===== config.mk =====
export PLATFORM = asap7
export DESIGN_NAME = econet_hdlc_rx_flat
export DESIGN_NICKNAME = d
export VERILOG_FILES = /design/src/rtl/econet_pkg.sv /design/src/rtl/econet_hdlc_rx_if.sv /design/src/rtl/econet_crc16.sv /design/src/rtl/econet_hdlc_rx.sv /design/src/flat_wrapper.sv
export SDC_FILE = /design/constraint.sdc
export NUM_CORES = 1
export LEC_CHECK = 0
export ABC_AREA = 1
export BUFFER_PORTS_ARGS = -buffer_cell BUFx2_ASAP7_75t_R
export CORE_ASPECT_RATIO = 1.1
export CORE_MARGIN = 1.5
export CORE_UTILIZATION = 45
export CORNER = WC
export CTS_BUF_LIST = BUFx2_ASAP7_75t_R BUFx4_ASAP7_75t_R BUFx8_ASAP7_75t_R
export CTS_CLUSTER_DIAMETER = 5
export CTS_CLUSTER_SIZE = 25
export DETAILED_ROUTE_END_ITERATION = 12
export PLACE_DENSITY = 0.68
export RECOVER_POWER = 25
export SYNTH_ARGS = -nofsm -noshare
export SYNTH_HDL_FRONTEND = slang
export SYNTH_HIERARCHICAL = 1
export SYNTH_MINIMUM_KEEP_SIZE = 0
export SYNTH_SLANG_ARGS = --single-unit

===== constraint.sdc =====
# times in ps, capacitances in fF
create_clock -name econet_clk -period 440 [get_ports econet_clk]
set_input_delay 88 -clock econet_clk [delete_from_list [all_inputs] [get_ports econet_clk]]
set_output_delay 88 -clock econet_clk [all_outputs]
set_load 5 [all_outputs]

===== src/rtl/econet_pkg.sv =====
`default_nettype none
// +-----------------------------------------------------------------------+
// | econet_pkg                                                            |
// | Shared constants, FSM encoding and CRC step for the Econet receiver.  |
// | Revision: 1.0                                                         |
// +-----------------------------------------------------------------------+
package econet_pkg;

    localparam logic [7:0]  FLAG     = 8'h7E;
    localparam logic [15:0] CRC_INIT = 16'hFFFF;
    localparam logic [15:0] CRC_POLY = 16'h8408;
    localparam logic [15:0] FCS_GOOD = 16'hF0B8;

    typedef enum logic [1:0] {
        HUNT = 2'd0,
        SYNC = 2'd1,
        RX   = 2'd2
    } rx_state_t;

    // One LSB-first step of the reflected CRC-CCITT register.
    function automatic logic [15:0] crc_step(input logic [15:0] crc, input logic b);
        logic fb;
        fb = crc[0] ^ b;
        return fb ? ((crc >> 1) ^ CRC_POLY) : (crc >> 1);
    endfunction

endpackage
`default_nettype wire


===== src/rtl/econet_hdlc_rx_if.sv =====
`default_nettype none
// +-----------------------------------------------------------------------+
// | econet_hdlc_rx_if                                                     |
// | Serial line input and byte/frame strobes of the HDLC receiver.        |
// | Revision: 1.0                                                         |
// +-----------------------------------------------------------------------+
interface econet_hdlc_rx_if;

    logic        rx;
    logic        inhibit;
    logic [7:0]  rx_byte;
    logic [15:0] rx_fcs;
    logic        rx_byte_ready;
    logic        rx_frame_start;
    logic        rx_frame_end;
    logic        receiving;

    modport master (
        output rx, inhibit,
        input  rx_byte, rx_fcs, rx_byte_ready, rx_frame_start, rx_frame_end, receiving
    );

    modport slave (
        input  rx, inhibit,
        output rx_byte, rx_fcs, rx_byte_ready, rx_frame_start, rx_frame_end, receiving
    );

endinterface
`default_nettype wire


===== src/rtl/econet_crc16.sv =====
`default_nettype none
// +-----------------------------------------------------------------------+
// | econet_crc16                                                          |
// | Bit-serial CRC-CCITT register; init restarts it from CRC_INIT.        |
// | Revision: 1.0                                                         |
// +-----------------------------------------------------------------------+
module econet_crc16
    import econet_pkg::*;
(
    input  wire logic        clk,
    input  wire logic        rst,
    input  wire logic        init,
    input  wire logic        bit_en,
    input  wire logic        i_bit,
    output logic [15:0]      o_crc
);

    // init together with bit_en folds the first bit into a fresh register,
    // so the previous frame's value stays visible until then.
    always_ff @(posedge clk or posedge rst) begin
        if (rst) begin
            o_crc <= CRC_INIT;
        end else if (init) begin
            o_crc <= bit_en ? crc_step(CRC_INIT, i_bit) : CRC_INIT;
        end else if (bit_en) begin
            o_crc <= crc_step(o_crc, i_bit);
        end
    end

endmodule
`default_nettype wire


===== src/rtl/econet_hdlc_rx.sv =====
`default_nettype none
// +-----------------------------------------------------------------------+
// | econet_hdlc_rx                                                        |
// | Flag hunt, zero destuffing, LSB-first byte assembly and FCS check.    |
// | Revision: 1.0                                                         |
// +-----------------------------------------------------------------------+
module econet_hdlc_rx
    import econet_pkg::*;
#(
    parameter int MIN_FRAME_BYTES = 2
) (
    input  wire logic       econet_clk,
    input  wire logic       reset,
    econet_hdlc_rx_if.slave bus
);

    localparam logic [2:0] c_min_bytes = 3'(MIN_FRAME_BYTES);

    logic [6:0] r_raw;
    logic [2:0] r_ones;
    logic [6:0] r_dly;
    logic [2:0] r_fill;
    logic [6:0] r_shift;
    logic [2:0] r_bitcnt;
    logic [2:0] r_bytecnt;
    rx_state_t  r_state;
    rx_state_t  w_state_next;

    logic [7:0] w_raw;
    logic       w_flag;
    logic       w_abort;
    logic       w_stuffed;
    logic       w_push;
    logic       w_data;
    logic       w_exit_bit;
    logic       w_start;
    logic       w_end;

    assign w_raw      = {bus.rx, r_raw};
    assign w_flag     = (w_raw == FLAG);
    assign w_abort    = bus.rx && (r_ones >= 3'd6);
    assign w_stuffed  = !bus.rx && (r_ones == 3'd5);
    assign w_push     = !w_stuffed && !w_flag && !w_abort;
    // Seven stored bits plus the incoming one: the oldest leaves as data.
    assign w_exit_bit = r_dly[6];
    assign w_data     = w_push && (r_fill == 3'd7) && (r_state != HUNT) && !bus.inhibit;

    always_ff @(posedge econet_clk or posedge reset) begin
        if (reset) begin
            r_state <= HUNT;
        end else begin
            r_state <= w_state_next;
        end
    end

    always_comb begin
        w_state_next = r_state;
        w_start      = 1'b0;
        w_end        = 1'b0;
        if (bus.inhibit || w_abort) begin
            w_state_next = HUNT;
        end else begin
            case (r_state)
                HUNT: begin
                    if (w_flag) w_state_next = SYNC;
                end
                SYNC: begin
                    if (w_data) begin
                        w_state_next = RX;
                        w_start      = 1'b1;
                    end
                end
                RX: begin
                    if (w_flag) begin
                        w_state_next = SYNC;
                        w_end        = (r_bitcnt == 3'd0) && (r_bytecnt >= c_min_bytes);
                    end
                end
                default: w_state_next = HUNT;
            endcase
        end
    end

    always_ff @(posedge econet_clk or posedge reset) begin
        if (reset) begin
            r_raw              <= '0;
            r_ones             <= '0;
            r_dly              <= '0;
            r_fill             <= '0;
            r_shift            <= '0;
            r_bitcnt           <= '0;
            r_bytecnt          <= '0;
            bus.rx_byte        <= 8'h00;
            bus.rx_byte_ready  <= 1'b0;
            bus.rx_frame_start <= 1'b0;
            bus.rx_frame_end   <= 1'b0;
            bus.receiving      <= 1'b0;
        end else begin
            r_raw              <= w_raw[7:1];
            r_ones             <= bus.rx ? ((r_ones == 3'd7) ? 3'd7 : r_ones + 3'd1) : 3'd0;
            bus.rx_frame_start <= w_start;
            bus.rx_frame_end   <= w_end;
            bus.rx_byte_ready  <= 1'b0;
            bus.receiving      <= (w_state_next == RX);

            if (w_flag) begin
                r_dly     <= '0;
                r_fill    <= '0;
                r_bitcnt  <= '0;
                r_bytecnt <= '0;
            end else if (w_push) begin
                r_dly <= {r_dly[5:0], bus.rx};
                if (r_fill != 3'd7) r_fill <= r_fill + 3'd1;
            end

            if (w_data) begin
                r_shift  <= {w_exit_bit, r_shift[6:1]};
                r_bitcnt <= r_bitcnt + 3'd1;
                if (r_bitcnt == 3'd7) begin
                    bus.rx_byte       <= {w_exit_bit, r_shift};
                    bus.rx_byte_ready <= 1'b1;
                    if (r_bytecnt != 3'd7) r_bytecnt <= r_bytecnt + 3'd1;
                end
            end
        end
    end

    econet_crc16 u_crc (
        .clk    (econet_clk),
        .rst    (reset),
        .init   (w_start),
        .bit_en (w_data),
        .i_bit  (w_exit_bit),
        .o_crc  (bus.rx_fcs)
    );

endmodule
`default_nettype wire

===== src/flat_wrapper.sv =====
// flat-port wrapper written by rule: the top's interface ports become plain ports
module econet_hdlc_rx_flat import econet_pkg::*;
#(
    parameter int MIN_FRAME_BYTES = 2
)
  (econet_clk, reset, bus_rx, bus_inhibit, bus_rx_byte, bus_rx_fcs, bus_rx_byte_ready, bus_rx_frame_start, bus_rx_frame_end, bus_receiving);
  econet_hdlc_rx_if bus_i ();
  input  wire logic econet_clk;
  input  wire logic reset;
  input wire logic [$bits(bus_i.rx)-1:0] bus_rx;
  input wire logic [$bits(bus_i.inhibit)-1:0] bus_inhibit;
  output wire logic [$bits(bus_i.rx_byte)-1:0] bus_rx_byte;
  output wire logic [$bits(bus_i.rx_fcs)-1:0] bus_rx_fcs;
  output wire logic [$bits(bus_i.rx_byte_ready)-1:0] bus_rx_byte_ready;
  output wire logic [$bits(bus_i.rx_frame_start)-1:0] bus_rx_frame_start;
  output wire logic [$bits(bus_i.rx_frame_end)-1:0] bus_rx_frame_end;
  output wire logic [$bits(bus_i.receiving)-1:0] bus_receiving;
  assign bus_i.rx = bus_rx;
  assign bus_i.inhibit = bus_inhibit;
  assign bus_rx_byte = bus_i.rx_byte;
  assign bus_rx_fcs = bus_i.rx_fcs;
  assign bus_rx_byte_ready = bus_i.rx_byte_ready;
  assign bus_rx_frame_start = bus_i.rx_frame_start;
  assign bus_rx_frame_end = bus_i.rx_frame_end;
  assign bus_receiving = bus_i.receiving;
  econet_hdlc_rx #(.MIN_FRAME_BYTES(MIN_FRAME_BYTES)) u_core (.econet_clk(econet_clk), .reset(reset), .bus(bus_i));
endmodule

Word level (Yosys, flattened, before mapping)
Cells that the tools add are included.

word-level totals
  bits in registers = 63

cells by class
  $add $sub $neg = 4
  $lt $le $gt $ge = 2
  eq/ne operators = 10
  multiplexer cells = 30
  bitwise operators = 2
  reductions and logical operators = 24

operators by type and width
  kind                                                                                  count
  16-bit 2-to-1 mux                                                                     5
  3-bit 2-to-1 mux                                                                      11
  7-bit 2-to-1 mux                                                                      2
  3-bit by 1-bit adder with 3-bit output (second input constant)                        4
  3-bit equality test (second input constant)                                           4
  2-bit nonzero test                                                                    5
  8-bit by 7-bit equality test with 1-bit output (second input constant)                1
  1-bit logical AND                                                                     8
  1-bit 2-to-1 mux                                                                      8
  2-bit 2-to-1 mux                                                                      3
  3-bit inequality test (second input constant)                                         2
  1-bit logical NOT                                                                     5
  2-bit equality test (second input constant)                                           2
  2-bit one-hot mux with 2 select lines                                                 1
  2-bit AND reduction                                                                   2
  3-bit by 2-bit greater-or-equal comparator with 1-bit output (second input constant)  1
  3-bit greater-or-equal comparator (second input constant)                             1
  3-bit logical NOT                                                                     1
  2-bit NOT with 3-bit output                                                           1
  2-bit by 1-bit equality test with 1-bit output (second input constant)                1
  2-bit logical NOT                                                                     1
  2-bit OR reduction                                                                    1
  1-bit logical OR                                                                      1
  1-bit XOR                                                                             1

Logic depth before layout (Yosys ltp)
Gate-level depths: netlist (run 1).

  depth after elaboration = 12
  depth in mapped cells = 11
  mapped depth without buffers = 10

Cells and area by module
Netlist (run 1), hierarchy kept.

modules (own cells, without submodules)
  module          times used  cells each  area each (um^2)  seq. area each (um^2)
  econet_hdlc_rx  1           235         34.350            17.438
  econet_crc16    1           66          10.964            6.065

Worst setup path before layout (run 1)
No wires, ideal clock.

  path type = register to register
  from = register u_core.r_ones[1]
  to = register u_core.u_crc.o_crc[15]
  arrival = 465.9 ps
  slack = -60.8 ps
  stages on the path, launching flop included = 12
  buffers on the path = 1
  cells stage by stage = DFFASRHQNx1 AOI21x1 INVx2 OAI21x1 INVx2 NAND2x2 BUFx6f NOR2x1 NOR2x2 INVx4 OR2x2 NAND2x2

between the ends
  cells in the longest elaborated chain, start to end = 12
  elaborated cells between the ends (all ways) = 18
  classes of those cells = order compare: 1; eq/ne: 1; mux: 5; reduce/logical: 11

ends and longest elaborated chain
  element                                                                                     RTL line               text
  start, declared                                                                             econet_hdlc_rx.sv:20   logic [2:0] r_ones;
  start signal, assigned                                                                      econet_hdlc_rx.sv:100  r_ones <= bus.rx ? ((r_ones == 3'd7) ? 3'd7 : r_ones + 3'd1) : 3'd0;
  parallel branches: the longest is 10 deep, another holds 3-bit greater-or-equal comparator  n/a
  1-bit 2-to-1 mux (*)                                                                        econet_hdlc_rx.sv:60   if (bus.inhibit || w_abort) begin
  net u_core.w_start                                                                          econet_hdlc_rx.sv:36   logic w_start;
  16-bit 2-to-1 mux / 2-bit nonzero test (equally long branches)                              n/a
  end signal, assigned                                                                        econet_crc16.sv:24     o_crc <= bit_en ? crc_step(CRC_INIT, i_bit) : CRC_INIT;
  end signal, assigned                                                                        econet_crc16.sv:26     o_crc <= crc_step(o_crc, i_bit);
  end, declared                                                                               econet_crc16.sv:15     output logic [15:0] o_crc

Mark *: on every way through the listed nets, which the timed path passes.
A chain may end at the register's enable or synchronous reset.

Final worst setup path (run 1)
  from = register u_core.r_ones[1]
  to = register u_core.u_crc.o_crc[12]

between the ends
  cells in the longest elaborated chain, start to end = 12
  elaborated cells between the ends (all ways) = 18
  classes of those cells = order compare: 1; eq/ne: 1; mux: 5; reduce/logical: 11

ends and longest elaborated chain
  element
  parallel branches: the longest is 12 deep, another holds 3-bit greater-or-equal comparator

Several ways; the timed one is not identified.

==> impl_metrics.yaml, run 1 <==
timing:
  fin_skew_ps: 8.979
  post-route-period-util: 0.9699
  min_period_ps: 426.8
  worst_pin_slew_ps: 306.7
  setup_viol: 0
  slew_violations: 0
  max_freq_mhz: 2343
  hold_viol_final: 0
  whs_ps: 34.28
  slew_headroom: 0.04155
drt:
  drt_wl_total_um: 706
  dr.pass1.iters: 2
  drc: 0
  wl_per_cell_um: 1.421
  vias: 2769
  drt-initial-drc-count: 58
  drtAntennaViolNets: 0
  avgViaCountPerCell: 5.571
global_route:
  grt_pass1_vias: 2663
  grt_pass1_wl_um: 1215
  grt_max_degree: 47
  overflow: 0
  grt_usage: 0.05469
synth:
  yosysSeqAreaShare: 0.5187
  synth_seq_cells: 62
  synth_area_sq_um: 45.32
  synth.avg_cell_area_sq_um: 0.1505
  synthDistinctLibCells: 28
  synthCells: 301
  yosysWarnings: 34
clocking:
  cts_buffers: 9
  cts_tree: "done"
  ctsRootBufferMaster: "BUFx2"
  htreeDepth: 3
  clk_latency_ps: 93
  clkTransAtPathRegs_ps: 47
  numClockSinks: 62
  cts_buffer_depth: 2
layout:
  multiInputGateArea_sq_um: 17.51
  finalNonFillerCells: 497
  fin_area_sq_um: 54.31
  diodes: 0
  regArea_sq_um: 23.50
  syn_to_final_growth_pct: 19.85
  layout-drive-gt1-share: 0.2542
  nNetsFinal: 421
  fillers: 542
floorplanning:
  rows: 38
  die_y_um: 13.52
  start_util: 0.4647
  ios: 32
  core_area_sq_um: 97.51
  die-area_sq_um: 170.0
  die_w_um: 12.57
power_and_ir_drop:
  leakagePower_nw: 530.8
  peakVddDrop_v: 0.001551
  power.total_uw: 240.0
  power_density_mw_per_mm2: 4420
setup_path:
  r2r_cells: 8
  arrival_ps: 484
  endpoint_kind: "register"
  r2r-start: "u_core/r_ones[1]"
  crit_start: "u_core/r_ones[1]"
  crit_type: "reg -> reg"
  timing.rr.end: "u_core/u_crc/o_crc[12]"
  r2r_slack_ps: 13
  cp_max_fo: 13
  cp-endpoint: "u_core/u_crc/o_crc[12]"
  crit_required_ps: 497
  critPathLaunchType: "register"
placement:
  placedCellCount: 479
  port_buffers: 31
  dpl_cell_area_sq_um: 52.82
  place.gp.congestion: 0.5338
  dpl.hpwl_um: 535.4
min_path:
  hold_path.class: "in -> async"
status:
  status: "complete, no violations"
job:
  maxCapViolCount: 0
-- report_power, final --
part | leakage, nW | total, mW | internal, mW | switching [mW]
clock network | 16.6 | 0.0721 | 0.0295 | 0.0425
logic | 361 | 0.0537 | 0.0231 | 0.0303
registers | 153 | 0.114 | 0.108 | 0.00588
total | 531 | 0.240 | 0.161 | 0.0787
-- final cells by class --
type                       count  area share
sequential                    62      0.4328
timing repair buffer          54     0.07490
tap                           76     0.04081
clock inverter                 1    0.001342
clock buffer                  14     0.02067
tie                           62     0.04993
multi-input combinational    162      0.3224
inverter                      66     0.05718
-- routing by layer --
layer  part of all wire  up-vias  track usage  wire [um]
M6                    0        0            0          0
M7                    0        -            0          0
M4                0.076       30      0.02016         54
M2                 0.39     1524       0.1155        273
M5                0.024        0      0.01906         17
M3                 0.51      125       0.1125        360
M1                    -     1090            -          -
-- registers in the layout, summed over array words and instances (netlist names), 7 cells and up --
register / count
u_core/r_dly: 7
u_core/r_shift: 7
u_core/u_crc/o_crc: 16
u_core/r_raw: 7
u_core/bus.rx_byte: 8
-- worst min path at each step --
stage / start / end / slack [ps] / depth (start not counted)
floorplan: bus_rx / u_core/r_raw[6] / 69 / 0
global placement: u_core/r_raw[5] / u_core/r_raw[4] / 78 / 1
detailed placement: u_core/r_raw[6] / u_core/r_raw[5] / 79 / 1
CTS: reset / u_core/u_crc/o_crc[11] / 4 / 2
global route: reset / u_core/u_crc/o_crc[11] / 24 / 3
finish: reset / u_core/u_crc/o_crc[13] / 34 / 3
-- cell usage in the layout, fill, tap and decap left out, types with 6 or more instances in the layout --
cell / synthesis / layout
AOI21x1: 10 / 10
NAND2x1: 48 / 47
AOI22x1: 13 / 13
NAND2x2: 5 / 6
OAI21x1: 26 / 26
BUFx2: 1 / 64
AO21x1: 11 / 11
TIEHIx1: 2 / 62
INVx1: 60 / 59
XOR2x2: 7 / 7
DFFASRHQNx1: 62 / 62
AND2x2: 7 / 7
NOR2x1: 14 / 13
-- through the flow --
| step | setup TNS [ps] | worst slack (ps) | util |
|---|---|---|---|
| final | 0 | 13.24 | 0.5570 |
| after global placement | 0 | 12.07 | 0.5417 |
| after global routing | -1.011 | -0.5083 | 0.5570 |
| after floorplan | -451.6 | -44.03 | - |
| after detailed placement | 0 | 11.34 | 0.5417 |
| after CTS | 0 | 1.712 | 0.5547 |
-- cell usage after synthesis --
cell         count  share of area
NOR2x2           2         0.0064
OAI21x1         26          0.067
OA211x2          2         0.0051
NOR3x1           1         0.0035
INVx1           60          0.058
OR3x1            3         0.0058
NAND2x2          5          0.016
AND3x1           3         0.0058
OA21x2           5          0.011
AOI22x1         13          0.042
AOI21x1         10          0.026
INVx4            2         0.0039
OR2x2            1         0.0019
DFFASRHQNx1     62           0.52
NOR2x1          14          0.027
XNOR2x1          1         0.0039
NAND3x1          2         0.0071
BUFx3            1         0.0019
AND2x2           7          0.014
NAND2x1         48          0.093
INVx2            4         0.0051
OAI22x1          1         0.0032
XOR2x2           7          0.025
AO21x1          11          0.021
BUFx6f           6          0.019
TIEHIx1          2         0.0019
BUFx12f          1         0.0058
BUFx2            1         0.0016
-- logic make-up after synthesis --
family	count (synthesis)	synth area share
flops	62	0.5187
compound gates	68	0.1754
buf+inv	75	0.09556
simple gates	86	0.1799
xor+xnor	8	0.02864
other cells	2	0.001931
-- worst max-delay path, stage by stage (launching register included) --
cell         delay (ps)
DFFASRHQNx1         127
AOI21x1              37
INVx2                17
OAI21x1              38
NOR2x2               48
INVx8                20
NOR2x2               23
BUFx4f               47
AOI22x1              28
-- timing repair --
item,in CTS,in global routing
setup endpoints to repair,1,22
endpoints found under the hold margin,0,3
gates resized for setup,0,2
setup buffers,1,1
pin swaps,0,3
hold buffers,0,1
Note: power is estimated with default switching activity, not from simulation.
==> run 2, diff against run 1 <==
--- a/config.mk
+++ b/config.mk
@@ -7,6 +7,8 @@
 export LEC_CHECK = 0
 export ABC_AREA = 1
 export BUFFER_PORTS_ARGS = -buffer_cell BUFx2_ASAP7_75t_R
+export CELL_PAD_IN_SITES_DETAIL_PLACEMENT = 0
+export CELL_PAD_IN_SITES_GLOBAL_PLACEMENT = 1
 export CORE_ASPECT_RATIO = 1.1
 export CORE_MARGIN = 1.5
 export CORE_UTILIZATION = 45
@@ -15,7 +17,7 @@
 export CTS_CLUSTER_DIAMETER = 5
 export CTS_CLUSTER_SIZE = 25
 export DETAILED_ROUTE_END_ITERATION = 12
-export PLACE_DENSITY = 0.68
+export PLACE_DENSITY = 0.8
 export RECOVER_POWER = 25
 export SYNTH_ARGS = -nofsm -noshare
 export SYNTH_HDL_FRONTEND = slang
==> run 2 against run 1 <==
Sequential power is essentially flat. Register-to-register slack better by 7 ps. Largest cell class unchanged. Fmax is 1.7% higher. Highest routed layer unchanged. First-iteration DRC count rose by 31%. Cell count did not move. Clock skew shrank 0.25 ps. Worst setup slack better by 7.2 ps. Core utilization shrank 0.10 points. Design area down 0.19%. Largest power group unchanged. Worst hold slack worse by 7.3 ps. Combinational power shrank 0.7%. Flip-flop and latch count did not move.
==> impl_metrics.yaml, run 2 (synthesis results as in run 1) <==
drt:
  wl_m4_um: 39
  drt_wl_total_um: 712
  avgViaCountPerCell: 5.565
  wl_per_cell_um: 1.433
  m3_length_um: 372
  highest_layer: "M5"
  drc: 0
  drt-initial-drc-count: 76
  drtAntennaViolNets: 0
  drt-m2-wl_um: 272
  vias: 2766
  dr.pass1.iters: 3
power_and_ir_drop:
  swShare: 0.3376
  leakagePower_nw: 529.7
  power_frac_clock: 0.298
  pwr-share-seq: 0.478
  power_frac_comb: 0.223
  p_int_uw: 157.6
  p_sw_uw: 80.59
  peakVddDrop_v: 0.001457
  power_density_mw_per_mm2: 4404
job:
  maxCapViolCount: 0
layout:
  final_cell_mix: "62 x DFFASRHQNx1, 62 x TIEHIx1, 60 x BUFx2, 60 x INVx1, 48 x NAND2x1"
  fillers: 533
  syn_to_final_growth_pct: 19.63
  regMostFlops: "u_core/u_crc/o_crc"
  reg.largest.list: "u_core/u_crc/o_crc (16), u_core/bus.rx_byte (8)"
  layout-drive-gt1-share: 0.2494
  nNetsFinal: 421
  fin_util: 0.5559
  largest_reg_flops: 16
  finalNonFillerCells: 497
  diodes: 0
  regArea_sq_um: 23.50
  multiInputGateArea_sq_um: 17.45
setup_path:
  cp-endpoint: "u_core/u_crc/o_crc[0]"
  crit_start: "u_core/r_ones[1]"
  r2r_slack_ps: 20
  timing.rr.end: "u_core/u_crc/o_crc[0]"
  cp_max_fo: 13
  endpoint_kind: "register"
  r2r-start: "u_core/r_ones[1]"
  crit_type: "reg -> reg"
  arrival_ps: 480
  critPathLaunchType: "register"
  crit_required_ps: 500
  r2r_cells: 7
global_route:
  grt_max_degree: 38
  grt_pass1_vias: 2734
  grt_pass1_wl_um: 1226
  overflow: 0
  grt_usage: 0.05509
timing:
  fin_skew_ps: 8.727
  setup_tns_ps: 0
  worst_pin_slew_ps: 250.5
  max_freq_mhz: 2384
  min_period_ps: 419.5
  hold_viol_final: 0
  post-route-period-util: 0.9535
  setup_viol: 0
  slew_headroom: 0.2173
  setup_ws_ps: 20.45
  slew_violations: 0
  rsz0062_at_grt: "no"
placement:
  dpl.hpwl_um: 549.1
  pre_cts_slack_ps: 6.434
  placedCellCount: 480
  port_buffers: 31
  place.gp.congestion: 0.5272
status:
  status: "complete, no violations"
clocking:
  cts_buffer_depth: 2
  htreeDepth: 3
  postCtsSetupRepairBufs: 0
  numClockSinks: 62
  ctsRootBufferMaster: "BUFx2"
  cts_tree: "done"
  clk_latency_ps: 93
  clkTransAtPathRegs_ps: 47
  cts_buffers: 9
min_path:
  min_from: "bus_rx"
  hold_path.class: "in -> reg"
floorplanning:
  die-area_sq_um: 170.0
  die_y_um: 13.52
  ios: 32
  rows: 38
  start_util: 0.4647
  core_area_sq_um: 97.51
  die_w_um: 12.57
==> run 2: cell types whose count changed in the layout (fill, tap and decap cells not counted), sizes merged <==
| cell | delta |
|---|---|
| BUF | -3 |
| INV | +3 |
==> run 2: layout make-up <==
cell class,instances,area share
sequential,62,0.4336
multi-input combinational,162,0.3219
timing repair buffer,54,0.07477
inverter,66,0.05702
tie,62,0.05003
tap,76,0.04088
clock buffer,11,0.01668
clock inverter,4,0.005110
==> run 2: worst min path at each step <==
stage / cells after the start / end
CTS: 2 / u_core/r_raw[6]
detailed placement: 1 / u_core/r_raw[5]
finish: 2 / u_core/r_raw[6]
global placement: 1 / u_core/r_raw[4]
floorplan: 0 / u_core/r_raw[6]
global route: 2 / u_core/r_raw[6]
==> run 2: worst max-delay path, cell delays in order (launching register included) <==
cell         delay (ps)
DFFASRHQNx1         123
XNOR2x1              47
OAI21x1              41
NOR2x2               46
INVx8                20
NOR2x2               22
BUFx3                54
AOI22x1              31
==> run 2: timing repair <==
item | in CTS | in global routing
hold buffers | 2 | 0
gates resized for setup | 1 | 0
hold endpoints to repair | 5 | 0
endpoints found under the setup margin | 6 | 0
==> run 2: through the flow <==
stage	power, mW	hold WS, ps	cell area [sq um]
final	0.2388	26.93	54.21
after global routing	0.2482	18.56	54.21
after CTS	0.2407	22.07	54.24
after detailed placement	0.1707	79.91	52.90
after global placement	0.1701	80.36	52.90
after floorplan	0.1614	69.14	48.06
==> run 2: routing by layer <==
layer	up-vias	track usage
M5	0	0.02606
M4	28	0.01352
M6	0	0
M7	-	0
M1	1090	-
M2	1552	0.1146
M3	96	0.1150
==> run 2: power by group through the flow <==
stage | Clock (mW) | Combinational (mW) | Sequential, mW
after floorplan | 0 | 0.0434 | 0.118
after global placement | 0 | 0.0529 | 0.117
after detailed placement | 0 | 0.0533 | 0.117
after CTS | 0.0727 | 0.0538 | 0.114
after global routing | 0.0766 | 0.0568 | 0.115
final | 0.0712 | 0.0533 | 0.114
==> run 3, diff against run 2 <==
--- a/config.mk
+++ b/config.mk
@@ -7,11 +7,11 @@
 export LEC_CHECK = 0
 export ABC_AREA = 1
 export BUFFER_PORTS_ARGS = -buffer_cell BUFx2_ASAP7_75t_R
-export CELL_PAD_IN_SITES_DETAIL_PLACEMENT = 0
-export CELL_PAD_IN_SITES_GLOBAL_PLACEMENT = 1
+export CELL_PAD_IN_SITES_DETAIL_PLACEMENT = 1
+export CELL_PAD_IN_SITES_GLOBAL_PLACEMENT = 2
 export CORE_ASPECT_RATIO = 1.1
 export CORE_MARGIN = 1.5
-export CORE_UTILIZATION = 45
+export CORE_UTILIZATION = 38
 export CORNER = WC
 export CTS_BUF_LIST = BUFx2_ASAP7_75t_R BUFx4_ASAP7_75t_R BUFx8_ASAP7_75t_R
 export CTS_CLUSTER_DIAMETER = 5
==> run 3 against run 2 <==
Wire length grew 8.0%. Sequential power hardly changed. Clock skew is 2.7 ps lower. Core utilization shrank 7.9 points. Design area up 0.94%.
==> impl_metrics.yaml, run 3 (synthesis results as in run 1) <==
status:
  status: "complete, no violations"
timing:
  slew_violations: 0
  setup_viol: 0
  min_period_ps: 419.5
  max_freq_mhz: 2384
  rsz0062_at_grt: "no"
  post-route-period-util: 0.9534
  fin_skew_ps: 6.074
  hold_viol_final: 0
  slew_headroom: 0.3046
  worst_pin_slew_ps: 222.5
clocking:
  postCtsSetupRepairBufs: 0
  cts_tree: "done"
  ctsRootBufferMaster: "BUFx4"
  postCtsResizedCells: 0
  ctsHoldBuffers: 0
  clkTransAtPathRegs_ps: 30
  htreeDepth: 3
  cts_buffer_depth: 2
  numClockSinks: 62
  clk_latency_ps: 89
  cts_buffers: 9
drt:
  drt-m2-wl_um: 301
  m3_length_um: 410
  avgViaCountPerCell: 5.485
  highest_layer: "M5"
  wl_per_cell_um: 1.529
  vias: 2759
  drt-initial-drc-count: 35
  dr.pass1.iters: 2
  wl_m4_um: 35
  drtAntennaViolNets: 0
  drc: 0
  drt_wl_total_um: 769
power_and_ir_drop:
  power_frac_clock: 0.343
  peakVddDrop_v: 0.002098
  p_sw_uw: 81.01
  power.total_uw: 256.2
  power_density_mw_per_mm2: 4682
  swShare: 0.3162
  leakagePower_nw: 538.7
  pwr-share-seq: 0.448
  p_int_uw: 174.6
  power_frac_comb: 0.209
global_route:
  overflow: 0
  grt_pass1_wl_um: 1321
  grt_usage: 0.05233
  grt_max_degree: 33
  grt_pass1_vias: 2862
floorplanning:
  die_y_um: 14.45
  rows: 41
  die-area_sq_um: 193.8
  start_util: 0.3948
  core_area_sq_um: 114.8
  die_w_um: 13.41
  ios: 32
min_path:
  hold_path.class: "in -> reg"
setup_path:
  cp_max_fo: 13
  crit_required_ps: 494
  arrival_ps: 473
  crit_path_cell_trace: "NOR2x1, NAND2x1, INVx2, OAI21x1, NOR2x2, BUFx2, NOR2x1, BUFx6f, AOI22x1"
  endpoint_kind: "register"
  cp_num_buf_inv: 3
  crit_type: "reg -> reg"
  crit_top_cell: "NOR2x1"
  cpPeakStageDelay_ps: 101
  r2r_slack_ps: 21
  crit_slowest_cell: "DFFASRHQNx1"
  critPathLaunchType: "register"
  path_delay_family: "simple AND/OR/NAND/NOR gates"
placement:
  place.gp.congestion: 0.5083
  placedCellCount: 488
  port_buffers: 31
  dpl_cell_area_sq_um: 53.25
  dpl.hpwl_um: 603.3
layout:
  largest_reg_flops: 16
  fin_util: 0.4768
  finalNonFillerCells: 503
  fin_area_sq_um: 54.72
  layout-drive-gt1-share: 0.2494
  diodes: 0
  regMostFlops: "u_core/u_crc/o_crc"
  syn_to_final_growth_pct: 20.75
  nNetsFinal: 421
  final_cell_mix: "62 x DFFASRHQNx1, 62 x TIEHIx1, 60 x INVx1"
  reg.largest.list: "u_core/u_crc/o_crc (16), u_core/bus.rx_byte (8)"
job:
  maxCapViolCount: 0
[run 3: worst register-to-register path, delay by kind of cell, from the launching register on]
kind	cells	stage delay (ps)
flip-flops	1	101
AO/OA/AOI/OAI	2	62
AND/OR/NAND/NOR	4	113
buffers and inverters	3	111
[run 3: path summary, 6_finish.rpt]
path / start / endpoint / depth (start not counted)
setup reg to reg: u_core/r_fill[0] / u_core/u_crc/o_crc[5] / 9
setup / recovery: u_core/r_fill[0] / u_core/u_crc/o_crc[5] / 9
hold reg to reg: u_core/r_raw[5] / u_core/r_raw[4] / 1
hold / removal: bus_inhibit / u_core/r_state[0] / 3
min in group asynchronous: reset / u_core/bus.rx_byte[6] / 2
max in group asynchronous: reset / u_core/r_dly[4] / 3
[run 3: metrics by stage]
step,setup TNS (ps),setup WS [ps],hold WS (ps)
floorplan,-451.6,-44.03,69.14
global placement,0,23.65,78.63
detailed placement,0,15.57,79.93
CTS,0,17.10,18.06
global route,0,0.7378,36.19
finish,0,20.52,40.25
[run 3: power groups by stage]
stage,Combinational (mW),Sequential (mW),Clock [mW]
global placement,0.0531,0.117,0
finish,0.0536,0.115,0.0879
floorplan,0.0434,0.118,0
detailed placement,0.0539,0.117,0
CTS,0.0542,0.115,0.0903
global route,0.0573,0.115,0.0943
[run 3: final cells by class]
class                   count  area [sq um]
clock buffers              11         1.268
clock inverters             4        0.2624
fillers                   774         60.06
inverters                  66         3.091
multi-input cells         162         17.45
flip-flops and latches     62         23.50
well taps                  82         2.391
tie cells                  62         2.712
repair buffers             54         4.039
[run 3: per-layer routing]
layer | up-vias | GRT usage
M6 | 0 | 0
M1 | 1089 | -
M7 | - | 0
M5 | 0 | 0.01893
M2 | 1572 | 0.1082
M3 | 77 | 0.1101
M4 | 21 | 0.01755
